`config.mk`:
```
export PLATFORM = ihp-sg13g2
export DESIGN_NAME = down_counter_timer
export DESIGN_NICKNAME = d
export VERILOG_FILES = /design/src/rtl/down_counter_timer_pkg.sv /design/src/rtl/down_counter_timer.sv
export SDC_FILE = /design/constraint.sdc
export NUM_CORES = 1
export LEC_CHECK = 0
export ABC_CLOCK_PERIOD_IN_PS = 1140
export BUFFER_PORTS_ARGS = -buffer_cell sg13g2_buf_2
export CELL_PAD_IN_SITES_DETAIL_PLACEMENT = 2
export CELL_PAD_IN_SITES_GLOBAL_PLACEMENT = 2
export CORE_AREA = 25 25 88 91
export DETAILED_ROUTE_END_ITERATION = 16
export DIE_AREA = 0 0 113 116
export PLACE_DENSITY = 0.76
export SLEW_MARGIN = 10
export SYNTH_ARGS = -nofsm -noshare
export SYNTH_HDL_FRONTEND = slang
export SYNTH_SLANG_ARGS = --single-unit
```
`constraint.sdc`:
```
create_clock -name i_clk -period 1.14 [get_ports i_clk]
set_input_delay 0.057 -clock i_clk [delete_from_list [all_inputs] [get_ports i_clk]]
set_output_delay 0.057 -clock i_clk [all_outputs]
set_load 0.05 [all_outputs]
```
`src/rtl/down_counter_timer_pkg.sv`:
```
// down_counter_timer_pkg: shared state encoding and default width for the down counter timer
package down_counter_timer_pkg;
  localparam int DEFAULT_WIDTH = 4;
  typedef enum logic [1:0] {IDLE, RUN, HOLD} state_t;
endpackage

```
`src/rtl/down_counter_timer.sv`:
```
// down_counter_timer: loadable down counter / interval timer with one-shot, periodic and pause modes
module down_counter_timer
  import down_counter_timer_pkg::*;
#(
  parameter int WIDTH = DEFAULT_WIDTH
) (
  input  logic             i_clk,
  input  logic             i_rst,
  input  logic             i_load,
  input  logic [WIDTH-1:0] i_load_val,
  input  logic             i_start,
  input  logic             i_stop,
  input  logic             i_periodic,
  output logic [WIDTH-1:0] o_count,
  output logic             o_busy,
  output logic             o_tc
);
  localparam logic [WIDTH-1:0] ONE = WIDTH'(1);
  state_t           r_state, w_state_nxt;
  logic [WIDTH-1:0] r_count, r_reload, w_count_nxt, w_reload_nxt;
  logic             r_tc, w_tc_nxt;
  // next state, count, reload and terminal pulse; load overrides any start/stop, stop beats start
  always_comb begin
    w_state_nxt  = r_state;
    w_count_nxt  = r_count;
    w_reload_nxt = r_reload;
    w_tc_nxt     = 1'b0;
    if (i_load) begin
      w_reload_nxt = i_load_val;
      w_count_nxt  = i_load_val;
      w_state_nxt  = IDLE;
    end else begin
      case (r_state)
        IDLE: w_state_nxt = (i_start && r_count != '0) ? RUN : IDLE;
        RUN: begin
          if (i_stop) begin
            w_state_nxt = HOLD;
          end else if (r_count == ONE) begin
            w_tc_nxt    = 1'b1;
            w_count_nxt = i_periodic ? r_reload : '0;
            w_state_nxt = i_periodic ? RUN : IDLE;
          end else if (r_count == '0) begin
            w_state_nxt = IDLE;
          end else begin
            w_count_nxt = r_count - ONE;
          end
        end
        HOLD: w_state_nxt = (i_start && !i_stop) ? RUN : HOLD;
        default: w_state_nxt = IDLE;
      endcase
    end
  end
  // state, count and reload registers with synchronous active-low reset
  always_ff @(posedge i_clk) begin
    if (!i_rst) begin
      r_state  <= IDLE;
      r_count  <= '0;
      r_reload <= '0;
    end else begin
      r_state  <= w_state_nxt;
      r_count  <= w_count_nxt;
      r_reload <= w_reload_nxt;
    end
  end
  // registered terminal-count pulse, aligned with the post-terminal count value
  always_ff @(posedge i_clk) begin
    if (!i_rst) r_tc <= 1'b0;
    else        r_tc <= w_tc_nxt;
  end
  assign o_count = r_count;
  assign o_busy  = (r_state == RUN) || (r_state == HOLD);
  assign o_tc    = r_tc;
endmodule
```
==> results of run 1 <==
-- power by group --
part           switching, µW  total [µW]  internal (µW)
clock network           90.8         146           55.5
logic                   70.1         111           41.2
registers               13.1         550            537
-- flip-flops by register name (all words and copies together) (netlist names) --
signal	count
r_state	2
o_count	4
o_tc	1
r_reload	4
-- final cells by class --
type,count,share of cell area
multi-input combinational,63,0.411
tie,11,0.0558
clock buffer,3,0.0190
sequential,11,0.377
inverter,6,0.0228
clock inverter,1,0.00381
timing repair buffer,18,0.110
-- through the flow --
stage | setup slack, ps | util | area, µm²
floorplan | 115 | - | 1260
global placement | 209 | 0.348 | 1400
detailed placement | 161 | 0.348 | 1400
CTS | 128 | 0.357 | 1430
global route | 65.5 | 0.357 | 1430
finish | 130 | 0.357 | 1430
-- worst max-delay path, stage by stage, from the launching register on --
cell      delay, ps
dfrbpq_1        240
nand2b_2        170
nand2b_1        170
a221oi_1        190
a21o_1          130
-- metal layers --
| layer | up-vias | share of wire | track usage |
|---|---|---|---|
| Metal2 | 276 | 0.56 | 0.0816 |
| Metal1 | 345 | - | - |
| Metal5 | - | 0 | 0 |
| Metal4 | 0 | 0.0051 | 0 |
| Metal3 | 2 | 0.44 | 0.0484 |
-- synth_stat cells (all sizes together) (2+ instances only) --
cell	number
inv	6
nor3	5
a21oi	8
nand2b	4
buf	2
nand2	13
o21ai	6
nor2b	3
a22oi	2
nor2	8
dfrbpq	11
a221oi	2
nor4	3
or2	2
-- cell families (layout without fill, tap and decap cells) --
family | after synthesis | count (layout) | synth area share
AO/OA/AOI/OAI | 19 | 19 | 0.160
XOR/XNOR | 1 | 1 | 0.0122
buffers and inverters | 8 | 28 | 0.0458
flip-flops | 11 | 11 | 0.453
other | 1 | 11 | 0.00611
AND/OR/NAND/NOR | 43 | 43 | 0.322
-- worst paths after layout --
path                  to  slack, ps  cells past startpoint
max           o_count[2]        130                      4
min          r_reload[3]         60                      3
max reg2reg   o_count[2]        130                      4
min reg2reg  r_reload[3]        310                      2
==> impl_metrics.ini, run 1 <==
[run_status]
outcome = finished clean

[die]
die_x_um = 113
dieArea_mm2 = 0.0131
tapCellCount = 0
die_h_um = 116
rows = 17
io_pins = 16
start_util = 0.296
core_area_mm2 = 0.00401

[cells_and_area]
finalNonFillerCells = 113
seqCellArea_um2 = 539
final_cell_mix = 18 x buf_2, 13 x nand2_1, 11 x dfrbpq_1, 11 x tiehi
nets = 124
drive_gt1_frac = 0.186
area_growth_pct = 20.3
antennaDiodeCount = 0
fillCellCount = 304
multi_input_area_um2 = 588
layout_commonest_cell = buf_2

[routing]
wire_per_inst_um = 24.4
wl_mm = 2.76
vias = 623
wl_metal4_um = 14
via_per_inst = 5.51
drtIter0Drc = 34
dr.pass1.iters = 2
drt-metal2-wl_mm = 1.53
final_antenna_net_count = 0
drc = 0
wl_metal3_mm = 1.21

[logic_synthesis]
yosysSeqAreaShare = 0.453
synth_top_cell_by_area = dfrbpq_1
yosys_warnings = 1
avgSynthCellArea_um2 = 14.3
synth.area.top_cells = dfrbpq_1 45%, nand2_1 7.9%, a21oi_1 6.1%, nor2_1 4.9%, o21ai_1 4.6%
yosysUniqueCellTypes = 26
yosysTopAreaCellShare = 0.453
synth-seq-cells = 11
syn_area_mm2 = 0.00119
syn_inst = 83
synthFlopType = dfrbpq_1

[critical_path]
critPathLaunchType = flop
critPathLaunch = r_state[1]
critPathCaptureType = flop
criticalPathCategory = reg2reg
r2r_start = r_state[1]
cp_max_fo = 6
required_ps = 1210
arrival_ps = 1080

[clocking]
cts_sinks = 11
cts_tree = built
path_clk_slew_ps = 70
numCtsBuffers = 3
ctsHtreeMaxLevel = 1
clock_latency_ps = 170
cts_setup_buffers = 0
cts_resized = 0
cts_root_buf = buf_2
hold_buffers = 0
cts_buffer_depth = 2

[sta]
setup_violations = 0
slew_violations = 0
hold_viol = 0
skew_ps = 2.73
slew_headroom = 0.909
hold_slack_ps = 55.7
rsz0062_at_grt = false
fmax_ghz = 0.990
finalCritPeriodShare = 0.886
drv_fanout = 0
setup_tns_ps = 0
worst_slew_pin_slew_ps = 227
period_needed_ps = 1010

[global_route]
grt_use_total = 0.0317
gr-total-overflow = 0
grt_pass1_wl_mm = 4.51
antenna_found_initial = 0
grt_pass1_vias = 704
grt_max_degree = 9

[place]
io_buffers = 15
place_congestion = 0.480
dp_cells = 109
dp_hpwl_mm = 2.27

[run]
drv_cap = 0

[power_and_ir_drop]
power.leakage_uw = 0.160
power_density_mw_per_mm2 = 565
p_total_uw = 808
ir_worst_vdd_v = 0.00274

[min_path]
hold_path.class = in2reg
holdCritStartpoint = i_load_val[3]
(Power assumes the default switching activity.)
==> run 2: changes to the inputs <==
--- a/config.mk
+++ b/config.mk
@@ -5,11 +5,12 @@
 export SDC_FILE = /design/constraint.sdc
 export NUM_CORES = 1
 export LEC_CHECK = 0
-export ABC_CLOCK_PERIOD_IN_PS = 1140
+export ABC_CLOCK_PERIOD_IN_PS = 1000
 export BUFFER_PORTS_ARGS = -buffer_cell sg13g2_buf_2
 export CELL_PAD_IN_SITES_DETAIL_PLACEMENT = 2
 export CELL_PAD_IN_SITES_GLOBAL_PLACEMENT = 2
 export CORE_AREA = 25 25 88 91
+export CTS_CLUSTER_SIZE = 7
 export DETAILED_ROUTE_END_ITERATION = 16
 export DIE_AREA = 0 0 113 116
 export PLACE_DENSITY = 0.76
==> constraint.sdc (replaced) <==
create_clock -name i_clk -period 1 [get_ports i_clk]
set_input_delay 0.05 -clock i_clk [delete_from_list [all_inputs] [get_ports i_clk]]
set_output_delay 0.05 -clock i_clk [all_outputs]
set_load 0.05 [all_outputs]
==> run 2 against run 1 <==
Against the previous run: routed wire length rose by 4.7%; first-iteration DRC count unchanged; die area unchanged; via count is 4.3% higher; global-route usage about the same; clock power rose by 12%; combinational power grew 16%; total power is 14% higher; clock skew decreased by 2.5 ps; critical endpoint unchanged.
==> impl_metrics.ini, run 2 (synthesis gave the netlist of run 1 again) <==
[run_status]
outcome = finished clean

[routing]
final_antenna_net_count = 0
dr.pass1.iters = 4
wire_per_inst_um = 25.3
drc = 0
wl_metal4_um = 12
drtIter0Drc = 34
wl_mm = 2.89
drt-metal2-wl_mm = 1.68
via_per_inst = 5.70
wl_metal3_mm = 1.20
vias = 650

[power_and_ir_drop]
ir_worst_vdd_v = 0.00238
power_density_mw_per_mm2 = 637
p_total_uw = 923
power.leakage_uw = 0.158

[cells_and_area]
fillCellCount = 301
area_growth_pct = 22.0
final_cell_mix = 18 x buf_2, 13 x nand2_1, 11 x tiehi
nets = 125
drive_gt1_frac = 0.228
layout_commonest_cell = buf_2
antennaDiodeCount = 0
finalNonFillerCells = 114

[die]
die_x_um = 113
die_h_um = 116
start_util = 0.296
tapCellCount = 0
io_pins = 16
dieArea_mm2 = 0.0131
core_area_mm2 = 0.00401
rows = 17

[critical_path]
required_ps = 1060
reg2regPathDepth = 4
r2r_start = r_state[1]
arrival_ps = 1000
critPathLaunchType = flop
critPathLaunch = r_state[1]
critPathCaptureType = flop
cp_max_fo = 6
criticalPathCategory = reg2reg

[global_route]
antenna_found_initial = 0
gr-total-overflow = 0
grt_pass1_vias = 683
grt_pass1_wl_mm = 4.47
grt_use_total = 0.0318
grt_max_degree = 9

[sta]
hold_slack_ps = 48.4
worst_slew_pin_slew_ps = 250
slew_violations = 0
fmax_ghz = 1.07
slew_headroom = 0.900
rsz0062_at_grt = false
setup_tns_ps = 0
period_needed_ps = 934
drv_fanout = 0
hold_viol = 0
setup_violations = 0
finalCritPeriodShare = 0.934
skew_ps = 0.217

[clocking]
cts_root_buf = buf_2
cts_tree = built
clock_latency_ps = 170
cts_buffer_depth = 2
cts_sinks = 11
ctsHtreeMaxLevel = 1
numCtsBuffers = 3
path_clk_slew_ps = 70

[place]
dp_cells = 110
place_congestion = 0.482
io_buffers = 15
dp_hpwl_mm = 2.36

[run]
drv_cap = 0

[min_path]
hold_path.class = in2reg
holdCritStartpoint = i_rst
whs_path_depth = 3
## run 2: where the power goes
part,internal [µW],switching (µW),total [µW]
logic,47.8,81.6,129
clock network,63.2,101,164
registers,615,13.7,629
total,726,196,923
## run 2: worst max-delay path, stage by stage, from the launching register on
cell and delay, ps:
dfrbpq_1 200, nand2b_2 150, nand2b_2 170, a221oi_1 170
a21o_1 130
## run 2: per-layer routing
layer   up-vias  share of wire  global-route usage
Metal3        2           0.41              0.0459
Metal5        -              0                   0
Metal1      347              -                   -
Metal2      301           0.58              0.0851
Metal4        0         0.0042                   0
## run 2: path summary, 6_finish.rpt
check / end / slack (ps)
worst min register to register: r_reload[0] / 320
worst max-delay path: o_count[2] / 70
worst min-delay path: o_count[0] / 50
worst max register to register: o_count[2] / 70
## run 2: per-stage QoR
step                cell area [µm²]  setup slack [ps]  utilization
global route                   1450              18.0        0.362
global placement               1410              58.1        0.352
detailed placement             1410              46.4        0.352
finish                         1450              65.7        0.362
floorplan                      1270              50.9            -
CTS                            1440              18.4        0.360
## run 2: area by class of cell
type	count	area [µm²]	share of cell area
clock inverters	1	5.44	0.00375
inverters	6	32.7	0.0225
flip-flops and latches	11	546	0.377
tie cells	11	79.8	0.0551
repair buffers	19	165	0.114
clock buffers	3	27.2	0.0188
multi-input cells	63	593	0.409
## run 2: what timing repair did
action	CTS	global route
hold buffers	0	0
setup endpoints to repair	0	1
setup buffers	0	0
gates resized for setup	0	2
==> run 3: changes to the inputs <==
--- a/config.mk
+++ b/config.mk
@@ -5,6 +5,7 @@
 export SDC_FILE = /design/constraint.sdc
 export NUM_CORES = 1
 export LEC_CHECK = 0
+export ABC_AREA = 1
 export ABC_CLOCK_PERIOD_IN_PS = 1000
 export BUFFER_PORTS_ARGS = -buffer_cell sg13g2_buf_2
 export CELL_PAD_IN_SITES_DETAIL_PLACEMENT = 2
@@ -13,7 +14,8 @@
 export CTS_CLUSTER_SIZE = 7
 export DETAILED_ROUTE_END_ITERATION = 16
 export DIE_AREA = 0 0 113 116
-export PLACE_DENSITY = 0.76
+export PLACE_DENSITY = 0.77
+export RECOVER_POWER = 50
 export SLEW_MARGIN = 10
 export SYNTH_ARGS = -nofsm -noshare
 export SYNTH_HDL_FRONTEND = slang
==> run 3 against run 2 <==
Against the previous run: worst setup slack improved by 23 ps; largest cell class unchanged; area after synthesis rose by 0.15%; largest power group unchanged; hold slack improved by 12 ps.
==> impl_metrics.ini, run 3 <==
[cells_and_area]
area_growth_pct = 21.6
antennaDiodeCount = 0
drive_gt1_frac = 0.244
final_cell_mix = 15 x nand2_1, 14 x buf_2, 11 x nor2_1, 11 x tiehi
multi_input_area_um2 = 555
fillCellCount = 306
post-route-util = 0.361
layout_commonest_cell = nand2_1
finish.instance_area_mm2 = 0.00145
nets = 130
seqCellArea_um2 = 541

[logic_synthesis]
yosysUniqueCellTypes = 18
avgSynthCellArea_um2 = 13.8
synth.mux.area_fraction = 0
syn_area_mm2 = 0.00119
synth-simple-area-share = 0.303
synth_most_common_cell = nand2_1
synth_top_cell_by_area = dfrbpq_1
synth_commonest_cells = 15 x nand2_1, 11 x dfrbpq_1, 11 x nor2_1
yosysTopAreaCellShare = 0.453
synthFlopType = dfrbpq_1
yosysSeqAreaShare = 0.453
synth_xor_area_frac = 0.0366
yosys_warnings = 1
synth-seq-cells = 11
synth_comb_area_leader = simple AND/OR/NAND/NOR gates
synth.area.top_cells = dfrbpq_1 45%, nand2_1 9.1%, a21oi_1 7.6%, nor2_1 6.7%, nand2_2 4.6%
syn_inst = 86
synth_compound_area_frac = 0.127

[run_status]
outcome = finished clean

[clocking]
cts_root_buf = buf_2
path_clk_slew_ps = 70
clock_latency_ps = 170
cts_sinks = 11
hold_buffers = 0
ctsHtreeMaxLevel = 1
numCtsBuffers = 3
cts_buffer_depth = 2
cts_tree = built

[critical_path]
criticalPathCategory = reg2reg
worst-r2r-setup-slack_ps = 90
reg2regPathDepth = 7
r2r_start = o_count[0]
critPathCaptureType = flop
arrival_ps = 970
critPathLaunchType = flop
required_ps = 1050
cp_max_fo = 5
r2r-end = o_count[1]

[routing]
final_antenna_net_count = 0
vias = 593
via_per_inst = 4.98
wire_per_inst_um = 22.1
drc = 0
wl_metal4_um = 4
drt-metal2-wl_mm = 1.61
wl_metal3_mm = 1.01
dr.pass1.iters = 4
wl_mm = 2.62
drtIter0Drc = 40

[die]
dieArea_mm2 = 0.0131
start_util = 0.297
io_pins = 16
rows = 17
die_h_um = 116
die_x_um = 113
tapCellCount = 0
core_area_mm2 = 0.00401

[power_and_ir_drop]
power.leakage_uw = 0.157
p_total_uw = 945
power_density_mw_per_mm2 = 652
ir_worst_vdd_v = 0.00264

[min_path]
whs_path_depth = 3
holdCritStartpoint = i_stop
min_to = r_state[1]
hold_path.class = in2reg

[sta]
hold_viol = 0
drv_fanout = 0
slew_violations = 0
finalCritPeriodShare = 0.911
worst_slew_pin_slew_ps = 235
skew_ps = 3.26
fmax_ghz = 1.10
setup_tns_ps = 0
hold_slack_ps = 60.5
slew_headroom = 0.906
setup_violations = 0
period_needed_ps = 911

[global_route]
antenna_found_initial = 0
grt.metal4_usage = 0
grt_busiest_layer = Metal2
grtUsagemetal3 = 0.0417
grt_pass1_vias = 655
grt_pass1_wl_mm = 4.22
gr-total-overflow = 0
grt_use_total = 0.0308
use_metal2 = 0.0861
grt_max_degree = 9

[place]
dpl_cell_area_mm2 = 0.00140
dp_hpwl_mm = 2.19
io_buffers = 15
place_congestion = 0.481

[run]
drv_cap = 0
==> run 3: changes by cell type after synthesis, moves of 3 or more <==
cell,delta
nand2b_1,-3
inv_1,+3
nor2_1,+3
xnor2_1,+3
nor2_2,+3
nor2b_1,-3
nand2_2,+5
nor4_1,-3
==> run 3: cells by family (layout without fill, tap and decap cells) <==
family          after synthesis  in the layout
compound gates               16             16
xor+xnor                      3              3
simple gates                 42             42
flops                        11             11
other cells                   1             11
buf+inv                      13             36
==> run 3: worst max path at each step <==
stage,from,end,slack [ps],cells past startpoint
2_1_floorplan,o_count[0],o_count[1],50,7
3_3_place_gp,o_count[0],o_count[1],70,7
3_5_place_dp,o_count[0],o_count[1],70,7
4_1_cts,o_count[0],o_count[1],30,7
5_1_grt,o_count[0],o_count[1],-4,7
6_report,o_count[0],o_count[1],90,7
==> run 3: per-stage QoR <==
step	setup WS, ps	instances
6_report	88.9	119
5_1_grt	-4.19	119
4_1_cts	32.6	116
3_5_place_dp	67.2	112
3_3_place_gp	69.5	112
2_1_floorplan	52.3	96
==> run 3: what timing repair did <==
action                                  CTS  global route
endpoints found under the hold margin     0             0
gates resized for setup                   0             1
setup buffers                             0             3
endpoints found under the setup margin    0             3
==> run 3: power breakdown <==
part	switching, µW	internal (µW)	total (µW)
combinational	99.8	50.6	150
clock	98.7	63.2	162
sequential	13.7	619	632
==> run 3: metal layers <==
metal   vias up  part of all wire
Metal1      335                 -
Metal2      256              0.62
Metal3        2              0.38
Metal4        0            0.0015
Metal5        -                 0
==> run 3: cell type report <==
cell class                 count  share of cell area
multi-input combinational     61               0.383
inverter                      12              0.0514
timing repair buffer          20               0.114
clock buffer                   3              0.0188
tie                           11              0.0551
sequential                    11               0.373
clock inverter                 1             0.00376
==> run 3: worst max-delay path: stages (launching register included) <==
cell and delay (ps):
dfrbpq_2 240, inv_2 40, nor2_2 70, and2_2 130
nand2_2 70, o21ai_1 130, nor2_1 60, nor2_1 50
